**src/rtl/clk_enable_gen_pkg.sv**
```systemverilog
`default_nettype none
// ============================================================================
// clk_gen_pkg : shared types for the clock-enable generator
// Rev 1.0
// ============================================================================
package clk_gen_pkg;

  // Widest divide/phase a channel can hold; narrower config buses are zero-extended.
  localparam int CFG_W = 16;

  typedef enum logic [1:0] {
    IDLE   = 2'd0,
    ALIGN  = 2'd1,
    SETTLE = 2'd2,
    LOCKED = 2'd3
  } state_t;

  typedef struct packed {
    logic [CFG_W-1:0] div;
    logic [CFG_W-1:0] phase;
    logic             en;
  } chan_cfg_t;

  // Counter preset on commit: min(phase, N-1), or 0 when the divider is bypassed.
  function automatic logic [CFG_W-1:0] start_count(chan_cfg_t c);
    if (!c.en || c.div < CFG_W'(2)) begin
      return '0;
    end
    return (c.phase < c.div) ? c.phase : c.div - CFG_W'(1);
  endfunction

endpackage
`default_nettype wire

```
**src/rtl/clk_enable_gen_if.sv**
```systemverilog
`default_nettype none
// ============================================================================
// clk_enable_gen_if : shadow-register write and commit bus
// Rev 1.0
// ============================================================================
interface clk_enable_gen_if #(
  parameter int NUM_CH = 2,
  parameter int DIV_W  = 8
);
  localparam int CH_W = (NUM_CH > 1) ? $clog2(NUM_CH) : 1;

  logic             cfg_valid;
  logic             cfg_ready;
  logic [CH_W-1:0]  cfg_ch;
  logic [DIV_W-1:0] cfg_div;
  logic [DIV_W-1:0] cfg_phase;
  logic             cfg_en;
  logic             apply;

  modport master (
    output cfg_valid, cfg_ch, cfg_div, cfg_phase, cfg_en, apply,
    input  cfg_ready
  );

  modport slave (
    input  cfg_valid, cfg_ch, cfg_div, cfg_phase, cfg_en, apply,
    output cfg_ready
  );

endinterface
`default_nettype wire

```
**src/rtl/clk_enable_gen_channel.sv**
```systemverilog
`default_nettype none
// ============================================================================
// clk_div_channel : one divide-by-N enable / square-wave channel
// Rev 1.0
// ============================================================================
module clk_div_channel
  import clk_gen_pkg::*;
(
  input  logic      refclk,
  input  logic      reset_n,
  input  logic      load_i,
  input  logic      run_i,
  input  chan_cfg_t cfg_i,
  output logic      ce_o,
  output logic      clk_lvl_o
);

  logic [CFG_W-1:0] div_q;
  logic             en_q;
  logic [CFG_W-1:0] cnt_q, cnt_d;
  logic             ce_q, ce_d;
  logic             lvl_q, lvl_d;
  logic [CFG_W-1:0] last;
  logic             bypass;

  assign last   = div_q - CFG_W'(1);
  assign bypass = div_q < CFG_W'(2);

  always_comb begin
    cnt_d = cnt_q;
    ce_d  = 1'b0;
    lvl_d = 1'b0;
    if (load_i) begin
      cnt_d = start_count(cfg_i);
    end else if (run_i && en_q) begin
      if (bypass) begin
        ce_d  = 1'b1;
        cnt_d = '0;
      end else begin
        ce_d  = (cnt_q == last);
        lvl_d = (cnt_q < (div_q >> 1));
        cnt_d = (cnt_q == last) ? '0 : cnt_q + CFG_W'(1);
      end
    end
  end

  always_ff @(posedge refclk or negedge reset_n) begin
    if (!reset_n) begin
      div_q <= '0;
      en_q  <= 1'b0;
      cnt_q <= '0;
      ce_q  <= 1'b0;
      lvl_q <= 1'b0;
    end else begin
      if (load_i) begin
        div_q <= cfg_i.div;
        en_q  <= cfg_i.en;
      end
      cnt_q <= cnt_d;
      ce_q  <= ce_d;
      lvl_q <= lvl_d;
    end
  end

  assign ce_o      = ce_q;
  assign clk_lvl_o = lvl_q;

endmodule
`default_nettype wire

```
**src/rtl/clk_enable_gen.sv**
```systemverilog
`default_nettype none
// ============================================================================
// clk_enable_gen : NUM_CH phase-aligned clock enables with shadowed config
// Rev 1.0
// ============================================================================
module clk_enable_gen
  import clk_gen_pkg::*;
#(
  parameter int NUM_CH      = 2,
  parameter int DIV_W       = 8,
  parameter int LOCK_CYCLES = 16
) (
  input  logic              refclk,
  input  logic              reset_n,
  clk_enable_gen_if.slave   cfg_if,
  output logic [NUM_CH-1:0] ce_o,
  output logic [NUM_CH-1:0] clk_lvl_o,
  output logic              locked_o
);

  localparam int SET_W = $clog2(LOCK_CYCLES + 1);

  state_t           state_q, state_d;
  logic [SET_W-1:0] settle_q, settle_d;
  logic             cfg_ready_q;
  logic             locked_q;
  chan_cfg_t        shadow_q [NUM_CH];
  chan_cfg_t        wr_cfg;
  logic [DIV_W-1:0] wr_div;
  logic [DIV_W-1:0] wr_phase;
  logic             wr_fire;
  logic             load;
  logic             run;

  assign wr_div   = cfg_if.cfg_div;
  assign wr_phase = cfg_if.cfg_phase;
  assign wr_fire  = cfg_if.cfg_valid && cfg_ready_q;

  always_comb begin
    wr_cfg       = '0;
    wr_cfg.div   = CFG_W'(wr_div);
    wr_cfg.phase = CFG_W'(wr_phase);
    wr_cfg.en    = cfg_if.cfg_en;
  end

  // Out-of-range channel numbers match no slot, so the write is silently dropped.
  always_ff @(posedge refclk or negedge reset_n) begin
    if (!reset_n) begin
      for (int i = 0; i < NUM_CH; i++) begin
        shadow_q[i] <= '0;
      end
    end else if (wr_fire) begin
      for (int i = 0; i < NUM_CH; i++) begin
        if (int'(cfg_if.cfg_ch) == i) begin
          shadow_q[i] <= wr_cfg;
        end
      end
    end
  end

  always_comb begin
    state_d  = state_q;
    settle_d = settle_q;
    case (state_q)
      IDLE: begin
        if (cfg_if.apply) state_d = ALIGN;
      end
      ALIGN: begin
        state_d  = SETTLE;
        settle_d = '0;
      end
      SETTLE: begin
        if (cfg_if.apply) begin
          state_d = ALIGN;
        end else if (settle_q == SET_W'(LOCK_CYCLES - 1)) begin
          state_d = LOCKED;
        end else begin
          settle_d = settle_q + SET_W'(1);
        end
      end
      LOCKED: begin
        if (cfg_if.apply) state_d = ALIGN;
      end
      default: state_d = IDLE;
    endcase
  end

  always_ff @(posedge refclk or negedge reset_n) begin
    if (!reset_n) begin
      state_q     <= IDLE;
      settle_q    <= '0;
      cfg_ready_q <= 1'b0;
      locked_q    <= 1'b0;
    end else begin
      state_q     <= state_d;
      settle_q    <= settle_d;
      cfg_ready_q <= (state_d != ALIGN);
      locked_q    <= (state_d == LOCKED);
    end
  end

  assign cfg_if.cfg_ready = cfg_ready_q;
  assign locked_o         = locked_q;

  // The ALIGN cycle commits every shadow at once, which is what keeps channels phase-aligned.
  assign load = (state_q == ALIGN);
  assign run  = (state_q == SETTLE) || (state_q == LOCKED);

  for (genvar g = 0; g < NUM_CH; g++) begin : g_ch
    clk_div_channel u_chan (
      .refclk    (refclk),
      .reset_n   (reset_n),
      .load_i    (load),
      .run_i     (run),
      .cfg_i     (shadow_q[g]),
      .ce_o      (ce_o[g]),
      .clk_lvl_o (clk_lvl_o[g])
    );
  end

endmodule
`default_nettype wire
```
**src/flat_wrapper.sv**
```systemverilog
// flat-port wrapper written by rule: the top's interface ports become plain ports
module clk_enable_gen_flat import clk_gen_pkg::*;
#(
  parameter int NUM_CH      = 2,
  parameter int DIV_W       = 8,
  parameter int LOCK_CYCLES = 16
)
  (refclk, reset_n, ce_o, clk_lvl_o, locked_o, cfg_if_cfg_valid, cfg_if_cfg_ch, cfg_if_cfg_div, cfg_if_cfg_phase, cfg_if_cfg_en, cfg_if_apply, cfg_if_cfg_ready);
  clk_enable_gen_if #(.NUM_CH(NUM_CH), .DIV_W(DIV_W)) cfg_if_i ();
  input  logic refclk;
  input  logic reset_n;
  output logic [NUM_CH-1:0] ce_o;
  output logic [NUM_CH-1:0] clk_lvl_o;
  output logic locked_o;
  input wire logic [$bits(cfg_if_i.cfg_valid)-1:0] cfg_if_cfg_valid;
  input wire logic [$bits(cfg_if_i.cfg_ch)-1:0] cfg_if_cfg_ch;
  input wire logic [$bits(cfg_if_i.cfg_div)-1:0] cfg_if_cfg_div;
  input wire logic [$bits(cfg_if_i.cfg_phase)-1:0] cfg_if_cfg_phase;
  input wire logic [$bits(cfg_if_i.cfg_en)-1:0] cfg_if_cfg_en;
  input wire logic [$bits(cfg_if_i.apply)-1:0] cfg_if_apply;
  output wire logic [$bits(cfg_if_i.cfg_ready)-1:0] cfg_if_cfg_ready;
  assign cfg_if_i.cfg_valid = cfg_if_cfg_valid;
  assign cfg_if_i.cfg_ch = cfg_if_cfg_ch;
  assign cfg_if_i.cfg_div = cfg_if_cfg_div;
  assign cfg_if_i.cfg_phase = cfg_if_cfg_phase;
  assign cfg_if_i.cfg_en = cfg_if_cfg_en;
  assign cfg_if_i.apply = cfg_if_apply;
  assign cfg_if_cfg_ready = cfg_if_i.cfg_ready;
  clk_enable_gen #(.NUM_CH(NUM_CH), .DIV_W(DIV_W), .LOCK_CYCLES(LOCK_CYCLES)) u_core (.refclk(refclk), .reset_n(reset_n), .cfg_if(cfg_if_i), .ce_o(ce_o), .clk_lvl_o(clk_lvl_o), .locked_o(locked_o));
endmodule
```
**config.mk**
```make
export PLATFORM = asap7
export DESIGN_NAME = clk_enable_gen_flat
export DESIGN_NICKNAME = d
export VERILOG_FILES = /design/src/rtl/clk_enable_gen_pkg.sv /design/src/rtl/clk_enable_gen_if.sv /design/src/rtl/clk_enable_gen_channel.sv /design/src/rtl/clk_enable_gen.sv /design/src/flat_wrapper.sv
export SDC_FILE = /design/constraint.sdc
export NUM_CORES = 1
export LEC_CHECK = 0
export BUFFER_PORTS_ARGS = -buffer_cell BUFx2_ASAP7_75t_R
export CAP_MARGIN = 25
export CORE_ASPECT_RATIO = 0.8
export CORE_MARGIN = 1
export CORE_UTILIZATION = 47
export CORNER = BC
export DETAILED_ROUTE_END_ITERATION = 8
export GPL_TIMING_DRIVEN = 0
export PLACE_DENSITY_LB_ADDON = 0.25
export SYNTH_ARGS = -nofsm -noshare
export SYNTH_HDL_FRONTEND = slang
export SYNTH_SLANG_ARGS = --single-unit
```
**constraint.sdc**
```tcl
# times in ps, capacitances in fF
create_clock -name refclk -period 750 [get_ports refclk]
set_input_delay 37.5 -clock refclk [delete_from_list [all_inputs] [get_ports refclk]]
set_output_delay 37.5 -clock refclk [all_outputs]
set_load 1 [all_outputs]
```
==> results of run 1 <==
registers in the layout, indices dropped and copies added, names as in the netlist:
name                          flops
u_core.shadow_q                  34
u_core.g_ch.u_chan.cnt_q         32
u_core.g_ch.u_chan.div_q         16
u_core.settle_q                   5
u_core.g_ch.u_chan.ce_o           2
u_core.g_ch.u_chan.clk_lvl_o      2
u_core.g_ch.u_chan.en_q           2
u_core.state_q                    2
u_core.cfg_if.cfg_ready           1
u_core.locked_o                   1
metal layers:
metal,vias up,global-route usage,share of wire
M1,2586,-,-
M2,3708,0.2125,0.41
M3,401,0.1723,0.49
M4,25,0.02589,0.091
M5,0,0.01257,0.010
M6,0,0,0
M7,-,0,0
synth_stat cells:
cell and number:
OA222x2_ASAP7_75t_R 1, BUFx4f_ASAP7_75t_R 1, AO22x1_ASAP7_75t_R 4, XNOR2x2_ASAP7_75t_R 25, AO221x1_ASAP7_75t_R 8, NOR2x1_ASAP7_75t_R 62
AND4x2_ASAP7_75t_R 1, NAND3x1_ASAP7_75t_R 3, AND4x1_ASAP7_75t_R 11, AND3x1_ASAP7_75t_R 34, OA22x2_ASAP7_75t_R 1, OA33x2_ASAP7_75t_R 1
OR2x2_ASAP7_75t_R 14, AND2x2_ASAP7_75t_R 16, BUFx2_ASAP7_75t_R 41, AO21x1_ASAP7_75t_R 78, AOI211x1_ASAP7_75t_R 1, OR5x1_ASAP7_75t_R 3
AO222x2_ASAP7_75t_R 1, OA211x2_ASAP7_75t_R 12, AO33x2_ASAP7_75t_R 1, AOI22x1_ASAP7_75t_R 4, AOI21x1_ASAP7_75t_R 21, BUFx3_ASAP7_75t_R 3
NAND2x1_ASAP7_75t_R 20, NOR3x1_ASAP7_75t_R 4, AO32x1_ASAP7_75t_R 2, DFFASRHQNx1_ASAP7_75t_R 97, TIEHIx1_ASAP7_75t_R 1, OAI22x1_ASAP7_75t_R 4
INVx1_ASAP7_75t_R 74, OA21x2_ASAP7_75t_R 46, OR3x1_ASAP7_75t_R 42, OAI21x1_ASAP7_75t_R 13, MAJx2_ASAP7_75t_R 9, AND5x1_ASAP7_75t_R 6
XOR2x2_ASAP7_75t_R 11, OR4x1_ASAP7_75t_R 13, BUFx6f_ASAP7_75t_R 1
power breakdown:
group | internal (mW) | switching (mW) | leakage, nW
combinational | 0.369 | 0.352 | 41.4
sequential | 0.263 | 0.0795 | 10.9
clock | 0.0584 | 0.0633 | 1.47
total | 0.690 | 0.495 | 53.8
worst min-delay path by stage:
stage / end / cells past startpoint / slack, ps / start
global placement: u_core.g_ch[0].u_chan.cnt_q[14]$_DFFE_PN0P_ / 1 / 42 / u_core.g_ch[0].u_chan.cnt_q[14]$_DFFE_PN0P_
CTS: u_core.shadow_q[5]$_DFFE_PN0P_ / 2 / 0.1 / cfg_if_cfg_phase[4]
global route: u_core.shadow_q[7]$_DFFE_PN0P_ / 2 / 0.4 / cfg_if_cfg_phase[6]
finish: u_core.shadow_q[7]$_DFFE_PN0P_ / 2 / 1 / cfg_if_cfg_phase[6]
floorplan: u_core.cfg_if.cfg_ready$_DFF_PN0_ / 0 / 21 / reset_n
detailed placement: u_core.g_ch[0].u_chan.cnt_q[14]$_DFFE_PN0P_ / 1 / 43 / u_core.g_ch[0].u_chan.cnt_q[14]$_DFFE_PN0P_
layout by cell type (no fill, tap or decap), types with 13 or more instances in the layout:
cell                     count
AND3x1_ASAP7_75t_R          34
NAND2x1_ASAP7_75t_R         20
OR2x2_ASAP7_75t_R           14
AND2x2_ASAP7_75t_R          16
BUFx2_ASAP7_75t_R           88
DFFASRHQNx1_ASAP7_75t_R     97
AOI21x1_ASAP7_75t_R         21
OAI21x1_ASAP7_75t_R         13
TIEHIx1_ASAP7_75t_R         97
OA21x2_ASAP7_75t_R          46
OR4x1_ASAP7_75t_R           13
XNOR2x2_ASAP7_75t_R         25
INVx1_ASAP7_75t_R           74
OR3x1_ASAP7_75t_R           42
NOR2x1_ASAP7_75t_R          62
AO21x1_ASAP7_75t_R          78
layout make-up:
type	instances	share of cell area
Tie cell	97	0.04032
Multi-Input combinational cell	472	0.4664
Clock inverter	1	0.0006928
Buffer	46	0.03339
Inverter	74	0.03076
Tap cell	92	0.02550
Sequential cell	97	0.3495
Timing Repair Buffer	46	0.03658
Clock buffer	15	0.01690
logic make-up (layout without fill, tap and decap cells):
group	Yosys count	count (layout)	share of synthesized area
compound gates	198	198	0.2260
xor+xnor	36	36	0.06232
buf+inv	120	182	0.07287
simple gates	229	229	0.2287
flops	97	97	0.3969
fa+ha+maj	9	9	0.01275
other cells	1	97	0.0004721
critical path, cell delays in order, from the launching register on:
cell	delay (ps)
DFFASRHQNx1_ASAP7_75t_R	60
AND4x2_ASAP7_75t_R	43
AND3x1_ASAP7_75t_R	21
XNOR2x2_ASAP7_75t_R	25
OA211x2_ASAP7_75t_R	26
AO21x1_ASAP7_75t_R	16
BUFx2_ASAP7_75t_R	22
OA33x2_ASAP7_75t_R	27
OA211x2_ASAP7_75t_R	29
OAI22x1_ASAP7_75t_R	11
what timing repair did:
item                                    4_1_cts  5_1_grt
hold buffers                                  8        9
endpoints found under the setup margin        0        0
hold endpoints to repair                     13       15
==> out/summary.md, run 1 <==
### Status
• status: completed

### Timing
• Worst Max-Slew Pin Slew: 128.7 ps
• final count of negative-setup-slack endpoints: 0
• Worst Setup Slack, final: 452.8 ps
• Max-slew headroom: 0.5979
• final cycle utilization of the critical path: 0.3962
• WHS: 1.194 ps
• Worst Clk Skew: 3.545 ps
• aggregate negative setup slack: 0 ps
• clock period minus worst slack: 297.2 ps
• unrepaired setup endpoints after global routing: false
• Max Fclk: 3365 MHz
• max-slew violations: 0
• final count of hold timing violations: 0

### Synth
• Post-Syn Area: 92.64 um2
• post-synth top area share: 0.3969
• library cell occupying the most area in the post-synthesis netlist: DFFASRHQNx1_ASAP7_75t_R
• cells taking the most area after synthesis: DFFASRHQNx1_ASAP7_75t_R 40%, AO21x1_ASAP7_75t_R 7.4%, NOR2x1_ASAP7_75t_R 5.9%, OA21x2_ASAP7_75t_R 5.1%, XNOR2x2_ASAP7_75t_R 4.3%
• unique cell type count in the Yosys netlist: 39
• cell count after synthesis: 690
• flops & latches, synth: 97
• mean cell area of the mapped netlist: 0.1343 um2
• YS warnings: 1
• sequential-to-total area share from yosys stat: 0.3969

### Worst setup path
• Setup crit end: u_core.g_ch[0].u_chan.cnt_q[6]$_DFFE_PN0P_
• CP required: 787 ps
• start point of the critical path: u_core.g_ch[0].u_chan.div_q[0]$_DFFE_PN0P_
• Data arrival, critical path: 334 ps
• Worst R2R Start: u_core.g_ch[0].u_chan.div_q[0]$_DFFE_PN0P_
• Critical Path Start Type: register
• Worst Setup End Kind: register
• register-to-register path setup slack: 453 ps
• class of the most critical setup path: register to register
• endpoint of the most critical register-to-register path: u_core.g_ch[0].u_chan.cnt_q[6]$_DFFE_PN0P_
• FF-to-FF path depth: 9
• maximum net fanout on the critical path: 9

### Clock tree
• post-CTS setup buffer count: 0
• clock latency at the later pin of the worst-skew pair: 50 ps
• count of H-tree levels built during CTS: 3
• quantity of gates resized following cts: 0
• clock-pin slew on the worst setup and hold paths: 21 ps
• Root Buffer Master: BUFx4_ASAP7_75t_R
• total clock buffers created by CTS: 9
• maximum buffer depth of the clock tree: 2
• CTS tree: done
• number of sinks handled by clock tree synthesis: 97

### Place
• instance area at placement: 102.1 um2
• Port Buf Inserts: 27
• total half-perimeter wirelength after legalization and detailed placement: 1.405 mm
• dpl ws: 456.5 ps
• routability cong.: 0.5889
• Cell Count Post-Placement: 907

### Final layout
• diodes inserted: 0
• area of all sequential standard cells: 36.77 um2
• relative area change from synthesis to final layout: 13.58%
• final instance area: 105.2 um2
• Finished Core Util: 0.5410
• final cell count without fillers: 940
• multi-input combinational cell area: 49.08 um2
• share of cells above drive strength 1: 0.2913
• Fill cells: 1,032
• Total Nets Final: 865

### Route
• drt drc: 0
• routed length on M3: 890 um
• Via Count: 6,720
• violation count after the first detailed-routing iteration: 188
• M2 wire length: 748 um
• number of optimization iterations in the first detailed-route pass: 4
• wire per inst: 1.940 um
• Avg Vias per Cell: 7.149
• antenna violation net count after detailed routing: 0
• routed wire length: 1.824 mm
• routed length on M4: 166 um

### Worst hold path
• worst hold path type: input pin to register

### Power
• PwrDens: 11,260 nW/um2
• Leak: 53.78 nW
• Design Power: 1.185 mW
• maximum vdd drop: 2.623 mV

### Global routing
• wire length of the first global-routing pass: 2.966 mm
• total congestion overflow after global routing: 0
• largest net degree at the start of global routing: 36
• GRT Overall Usage: 0.08700
• vias in the first global route: 6,052

### Die
• die area: 257.6 um2
• Die Span X: 17.70 um
• Core Region: 194.5 um2
• Initial Util: 0.4763
• Site Rows: 46
• Vert. Die Dim: 14.56 um
• Ports: 28

### Flow run
• number of max-capacitance violations reported: 0

Power figures use the tool's default switching activity.
==> inputs of run 2 (changes only) <==
Clock period 750 ps to 248 ps, I/O delays scaled along.
==> out/summary.md, run 2 (synthesis results as in run 1) <==
### Status
• status: finished with violations
• failing checks: setup timing

### Timing
• final count of negative-setup-slack endpoints: 8
• final cycle utilization of the critical path: 1.054
• final count of hold timing violations: 0
• Max-slew headroom: 0.7462
• Worst Clk Skew: 3.601 ps
• clock period minus worst slack: 261.5 ps
• Max Fclk: 3824 MHz
• Worst Setup Slack, final: -13.48 ps
• unrepaired setup endpoints after global routing: true
• Worst Max-Slew Pin Slew: 81.23 ps
• max-slew violations: 0

### Place
• total half-perimeter wirelength after legalization and detailed placement: 1.387 mm
• dpl ws: -37.31 ps
• Port Buf Inserts: 27
• Cell Count Post-Placement: 907
• routability cong.: 0.6008

### Route
• wire per inst: 1.960 um
• number of optimization iterations in the first detailed-route pass: 4
• routed length on M4: 188 um
• antenna violation net count after detailed routing: 0
• routed length on M3: 1.035 mm
• top layer reached by signal wires: M5
• violation count after the first detailed-routing iteration: 225
• Via Count: 7,349
• M2 wire length: 782 um
• Avg Vias per Cell: 7.053
• routed wire length: 2.042 mm
• drt drc: 0

### Worst setup path
• biggest cell delay along the critical path: 45 ps
• Data arrival, critical path: 297 ps
• maximum net fanout on the critical path: 5
• class of the most critical setup path: register to register
• Worst path slowest cell: DFFASRHQNx1_ASAP7_75t_R
• Buf+Inv Stages, Crit Path: 1
• Critical Path Start Type: register
• Worst R2R Start: u_core.g_ch[0].u_chan.div_q[1]$_DFFE_PN0P_
• most frequent cell on the critical path: OA211x2_ASAP7_75t_R
• register-to-register path setup slack: -13 ps
• CP required: 284 ps
• FF-to-FF path depth: 9
• critical path's top delay family: compound AO/OA/AOI/OAI gates
• start point of the critical path: u_core.g_ch[0].u_chan.div_q[1]$_DFFE_PN0P_
• Worst Setup End Kind: register
• Setup crit end: u_core.g_ch[0].u_chan.cnt_q[6]$_DFFE_PN0P_
• Critical Path, Cell by Cell: BUFx6f, AND4x2, AND3x1, XNOR2x2, OA211x2, AO21x2, OA33x2, OA211x2, OAI22x1
• stages on the worst setup path: 9
• endpoint of the most critical register-to-register path: u_core.g_ch[0].u_chan.cnt_q[6]$_DFFE_PN0P_

### Clock tree
• count of H-tree levels built during CTS: 3
• clock-pin slew on the worst setup and hold paths: 22 ps
• maximum buffer depth of the clock tree: 2
• CTS tree: done
• Root Buffer Master: BUFx4_ASAP7_75t_R
• number of sinks handled by clock tree synthesis: 97
• total clock buffers created by CTS: 9
• clock latency at the later pin of the worst-skew pair: 50 ps

### Global routing
• GRT Overall Usage: 0.09469
• largest net degree at the start of global routing: 40
• wire length of the first global-routing pass: 3.198 mm
• total congestion overflow after global routing: 0
• vias in the first global route: 6,555

### Final layout
• diodes inserted: 0
• Total Nets Final: 967
• register bank with the most flops: u_core.shadow_q
• final cell count without fillers: 1,042
• flip-flop count of the largest register after layout: 34
• commonest cells after routing, fill and taps aside: 128 x BUFx2_ASAP7_75t_R, 97 x DFFASRHQNx1_ASAP7_75t_R, 97 x TIEHIx1_ASAP7_75t_R, 76 x AO21x1_ASAP7_75t_R, 71 x INVx1_ASAP7_75t_R
• leading cell type in the layout, fill and taps excluded: BUFx2_ASAP7_75t_R
• share of cells above drive strength 1: 0.3758
• relative area change from synthesis to final layout: 24.10%
• Largest regs: u_core.shadow_q x34, u_core.g_ch.u_chan.cnt_q x32, u_core.g_ch.u_chan.div_q x16

### Die
• Die Span X: 17.70 um
• Core Region: 194.5 um2
• Ports: 28
• Vert. Die Dim: 14.56 um
• Site Rows: 46
• Initial Util: 0.4763
• die area: 257.6 um2

### Power
• Internal Power: 2.345 mW
• switching share of power: 0.4039
• relative contribution of combinational cells to total power: 0.635
• Leak: 63.09 nW
• fraction of power consumed by the clock network: 0.105
• maximum vdd drop: 8.319 mV
• PwrDens: 34,220 nW/um2
• part of the power in registers: 0.260
• power spent charging and discharging nets: 1.589 mW

### Worst hold path
• worst hold path type: input pin to register

### Flow run
• number of max-capacitance violations reported: 0

run 2: cell types whose count changed in the layout (fill, tap and decap cells not counted), sizes merged:
cell	delta
AND2	+1
BUF	+100
INV	+1
run 2: per-stage QoR:
step | instance area, um2 | TNS [ps] | hold WS, ps | power, mW | util
floorplan | 96.91 | -56.27 | -4.504 | 2.967 | -
global placement | 101.6 | -214.3 | 28.76 | 3.189 | 0.5222
detailed placement | 102.2 | -271.0 | 25.03 | 3.225 | 0.5255
CTS | 112.6 | -40.92 | 0.04777 | 3.815 | 0.5790
global route | 115.0 | -90.33 | 0.002685 | 4.063 | 0.5911
finish | 115.0 | -39.78 | 2.998 | 3.934 | 0.5911
run 2: worst register-to-register path, stage by stage (launching register included):
cell and delay [ps]:
DFFASRHQNx1_ASAP7_75t_R 45, BUFx6f_ASAP7_75t_R 15, AND4x2_ASAP7_75t_R 27, AND3x1_ASAP7_75t_R 20
XNOR2x2_ASAP7_75t_R 25, OA211x2_ASAP7_75t_R 26, AO21x2_ASAP7_75t_R 23, OA33x2_ASAP7_75t_R 27
OA211x2_ASAP7_75t_R 29, OAI22x1_ASAP7_75t_R 11
run 2: layer usage:
metal / global-route usage / vias to the layer above
M7: 0 / -
M6: 0 / 0
M5: 0.01830 / 0
M4: 0.02395 / 35
M3: 0.1956 / 450
M2: 0.2216 / 4073
M1: - / 2791
run 2: power groups by stage:
stage          clock network, mW  logic, mW  registers (mW)
4_1_cts                    0.417       2.38            1.02
2_1_floorplan                  0       1.95            1.02
6_report                   0.413       2.50            1.02
3_3_place_gp                   0       2.14            1.05
3_5_place_dp                   0       2.17            1.05
5_1_grt                    0.431       2.59            1.04
run 2: cell type report:
cell class | count | area, um2
Buffer | 45 | 3.864
Clock buffer | 14 | 1.968
Clock inverter | 2 | 0.1750
Fill cell | 953 | 79.53
Inverter | 74 | 3.281
Multi-Input combinational cell | 473 | 49.60
Sequential cell | 97 | 36.77
Tap cell | 92 | 2.683
Tie cell | 97 | 4.243
Timing Repair Buffer | 148 | 12.38
run 2: timing repair:
action,CTS,global route
hold buffers,68,2
pin swaps,16,21
endpoints found under the setup margin,26,23
resized for setup,15,16
setup buffers,31,19
hold endpoints to repair,58,3
gates cloned,0,1
run 2: worst min-delay path by stage:
stage,start,endpoint,cells after the start
after floorplan,reset_n,u_core.cfg_if.cfg_ready$_DFF_PN0_,0
after global placement,cfg_if_cfg_div[6],u_core.shadow_q[56]$_DFFE_PN0P_,2
after detailed placement,reset_n,u_core.g_ch[0].u_chan.cnt_q[12]$_DFFE_PN0P_,1
after CTS,cfg_if_cfg_phase[3],u_core.shadow_q[4]$_DFFE_PN0P_,4
after global routing,cfg_if_cfg_phase[5],u_core.shadow_q[6]$_DFFE_PN0P_,4
final,cfg_if_cfg_phase[5],u_core.shadow_q[6]$_DFFE_PN0P_,4
==> inputs of run 3 (changes only) <==
Settings changed: SKIP_LAST_GASP from default to 1.
==> out/summary.md, run 3 (synthesis results as in run 1) <==
### Status
• status: finished with violations
• failing checks: setup timing

### Worst setup path
• maximum net fanout on the critical path: 5
• Data arrival, critical path: 297 ps
• critical path's top delay family: compound AO/OA/AOI/OAI gates
• register-to-register path setup slack: -13 ps
• Buf+Inv Stages, Crit Path: 1
• Worst path slowest cell: DFFASRHQNx1_ASAP7_75t_R
• most frequent cell on the critical path: OA211x2_ASAP7_75t_R
• Worst R2R Start: u_core.g_ch[0].u_chan.div_q[1]$_DFFE_PN0P_
• CP required: 284 ps
• endpoint of the most critical register-to-register path: u_core.g_ch[0].u_chan.cnt_q[6]$_DFFE_PN0P_
• biggest cell delay along the critical path: 45 ps
• class of the most critical setup path: register to register
• Worst Setup End Kind: register
• FF-to-FF path depth: 9
• Critical Path Start Type: register
• Critical Path, Cell by Cell: BUFx6f, AND4x2, AND3x1, XNOR2x2, OA211x2, AO21x2, OA33x2, OA211x2, OAI22x1

### Timing
• Worst Clk Skew: 3.589 ps
• final cycle utilization of the critical path: 1.053
• Worst Setup Slack, final: -13.06 ps
• clock period minus worst slack: 261.1 ps
• Worst Max-Slew Pin Slew: 74.81 ps
• Max Fclk: 3831 MHz
• final count of negative-setup-slack endpoints: 8
• max-slew violations: 0
• Max-slew headroom: 0.7662
• final count of hold timing violations: 0
• aggregate negative setup slack: -39.16 ps
• unrepaired setup endpoints after global routing: true

### Place
• Port Buf Inserts: 27
• routability cong.: 0.6008
• dpl ws: -37.31 ps
• instance area at placement: 102.2 um2
• total half-perimeter wirelength after legalization and detailed placement: 1.387 mm
• Cell Count Post-Placement: 907

### Power
• Leak: 63.07 nW
• Design Power: 3.934 mW
• maximum vdd drop: 8.312 mV
• PwrDens: 34,220 nW/um2

### Clock tree
• clock latency at the later pin of the worst-skew pair: 50 ps
• total clock buffers created by CTS: 9
• Root Buffer Master: BUFx4_ASAP7_75t_R
• CTS tree: done
• clock-pin slew on the worst setup and hold paths: 22 ps
• count of H-tree levels built during CTS: 3
• number of sinks handled by clock tree synthesis: 97
• maximum buffer depth of the clock tree: 2

### Worst hold path
• worst hold path type: input pin to register
• end point of the most critical hold path: u_core.shadow_q[6]$_DFFE_PN0P_
• Min-Delay Path Depth: 4
• beginning of the worst hold path: cfg_if_cfg_phase[5]

### Route
• routed wire length: 2.043 mm
• routed length on M4: 182 um
• wire per inst: 1.961 um
• M2 wire length: 790 um
• drt drc: 0
• violation count after the first detailed-routing iteration: 183
• routed length on M3: 1.035 mm
• Via Count: 7,335
• top layer reached by signal wires: M5
• number of optimization iterations in the first detailed-route pass: 4
• antenna violation net count after detailed routing: 0
• Avg Vias per Cell: 7.039

### Final layout
• Largest regs: u_core.shadow_q x34, u_core.g_ch.u_chan.cnt_q x32, u_core.g_ch.u_chan.div_q x16
• commonest cells after routing, fill and taps aside: 128 x BUFx2_ASAP7_75t_R, 97 x DFFASRHQNx1_ASAP7_75t_R, 97 x TIEHIx1_ASAP7_75t_R, 76 x AO21x1_ASAP7_75t_R, 71 x INVx1_ASAP7_75t_R
• share of cells above drive strength 1: 0.3747
• leading cell type in the layout, fill and taps excluded: BUFx2_ASAP7_75t_R
• flip-flop count of the largest register after layout: 34
• final cell count without fillers: 1,042
• Total Nets Final: 967
• diodes inserted: 0
• relative area change from synthesis to final layout: 24.08%
• register bank with the most flops: u_core.shadow_q
• final instance area: 114.9 um2

### Global routing
• total congestion overflow after global routing: 0
• wire length of the first global-routing pass: 3.198 mm
• largest net degree at the start of global routing: 40
• vias in the first global route: 6,557
• GRT Overall Usage: 0.09469

### Die
• Ports: 28
• Die Span X: 17.70 um
• Site Rows: 46
• Initial Util: 0.4763
• Vert. Die Dim: 14.56 um
• die area: 257.6 um2
• Core Region: 194.5 um2

### Flow run
• number of max-capacitance violations reported: 0

## run 3: changes by cell type in the layout (fill, tap and decap cells not counted)
cell                delta
AND4x1_ASAP7_75t_R     +1
AND4x2_ASAP7_75t_R     -1
## run 3: timing repair
action                     4_1_cts  5_1_grt
gates cloned                     0        1
pin swaps                       15       20
hold buffers                    68        2
setup endpoints to repair       26       23
setup buffers                   31       19
gates resized for setup         15       15
hold endpoints to repair        58        3
## run 3: worst max path at each step
stage | start | endpoint | slack [ps] | cells after the start
final | u_core.g_ch[0].u_chan.div_q[1]$_DFFE_PN0P_ | u_core.g_ch[0].u_chan.cnt_q[6]$_DFFE_PN0P_ | -13 | 9
after global routing | u_core.g_ch[0].u_chan.div_q[1]$_DFFE_PN0P_ | u_core.g_ch[0].u_chan.cnt_q[6]$_DFFE_PN0P_ | -18 | 9
after CTS | u_core.g_ch[0].u_chan.div_q[1]$_DFFE_PN0P_ | u_core.g_ch[0].u_chan.cnt_q[6]$_DFFE_PN0P_ | -16 | 10
after detailed placement | u_core.g_ch[0].u_chan.div_q[0]$_DFFE_PN0P_ | u_core.g_ch[0].u_chan.cnt_q[6]$_DFFE_PN0P_ | -37 | 9
after global placement | u_core.g_ch[0].u_chan.div_q[0]$_DFFE_PN0P_ | u_core.g_ch[0].u_chan.cnt_q[6]$_DFFE_PN0P_ | -37 | 9
after floorplan | u_core.g_ch[0].u_chan.div_q[0]$_DFFE_PN0P_ | u_core.g_ch[0].u_chan.cnt_q[6]$_DFFE_PN0P_ | -24 | 9
## run 3: worst min-delay path: cells and delay by family
kind | cells | cell delay (ps)
compound gates | 1 | 16
buf+inv | 3 | 39
## run 3: where the power goes
group          internal, mW  leakage [nW]  switching (mW)
logic                  1.34          50.3            1.16
clock network         0.210          1.80           0.204
registers             0.795          10.9           0.229
total                  2.34          63.1            1.59
## run 3: per-layer routing
metal / global-route usage / vias up
M5: 0.01830 / 0
M6: 0 / 0
M7: 0 / -
M2: 0.2216 / 4071
M1: - / 2791
M3: 0.1956 / 445
M4: 0.02395 / 28
## run 3: layout make-up
class	instances	area, um2
repair buffers	148	12.38
multi-input cells	473	49.59
clock inverters	2	0.1750
flip-flops and latches	97	36.77
well taps	92	2.683
clock buffers	14	1.968
fillers	953	79.55
plain buffers	45	3.864
inverters	74	3.281
tie cells	97	4.243
## run 3: stage by stage
stage | hold WS, ps | util
floorplan | -4.504 | -
global placement | 28.76 | 0.5222
detailed placement | 25.03 | 0.5255
CTS | 0.04777 | 0.5790
global route | 0.002685 | 0.5910
finish | 2.997 | 0.5910
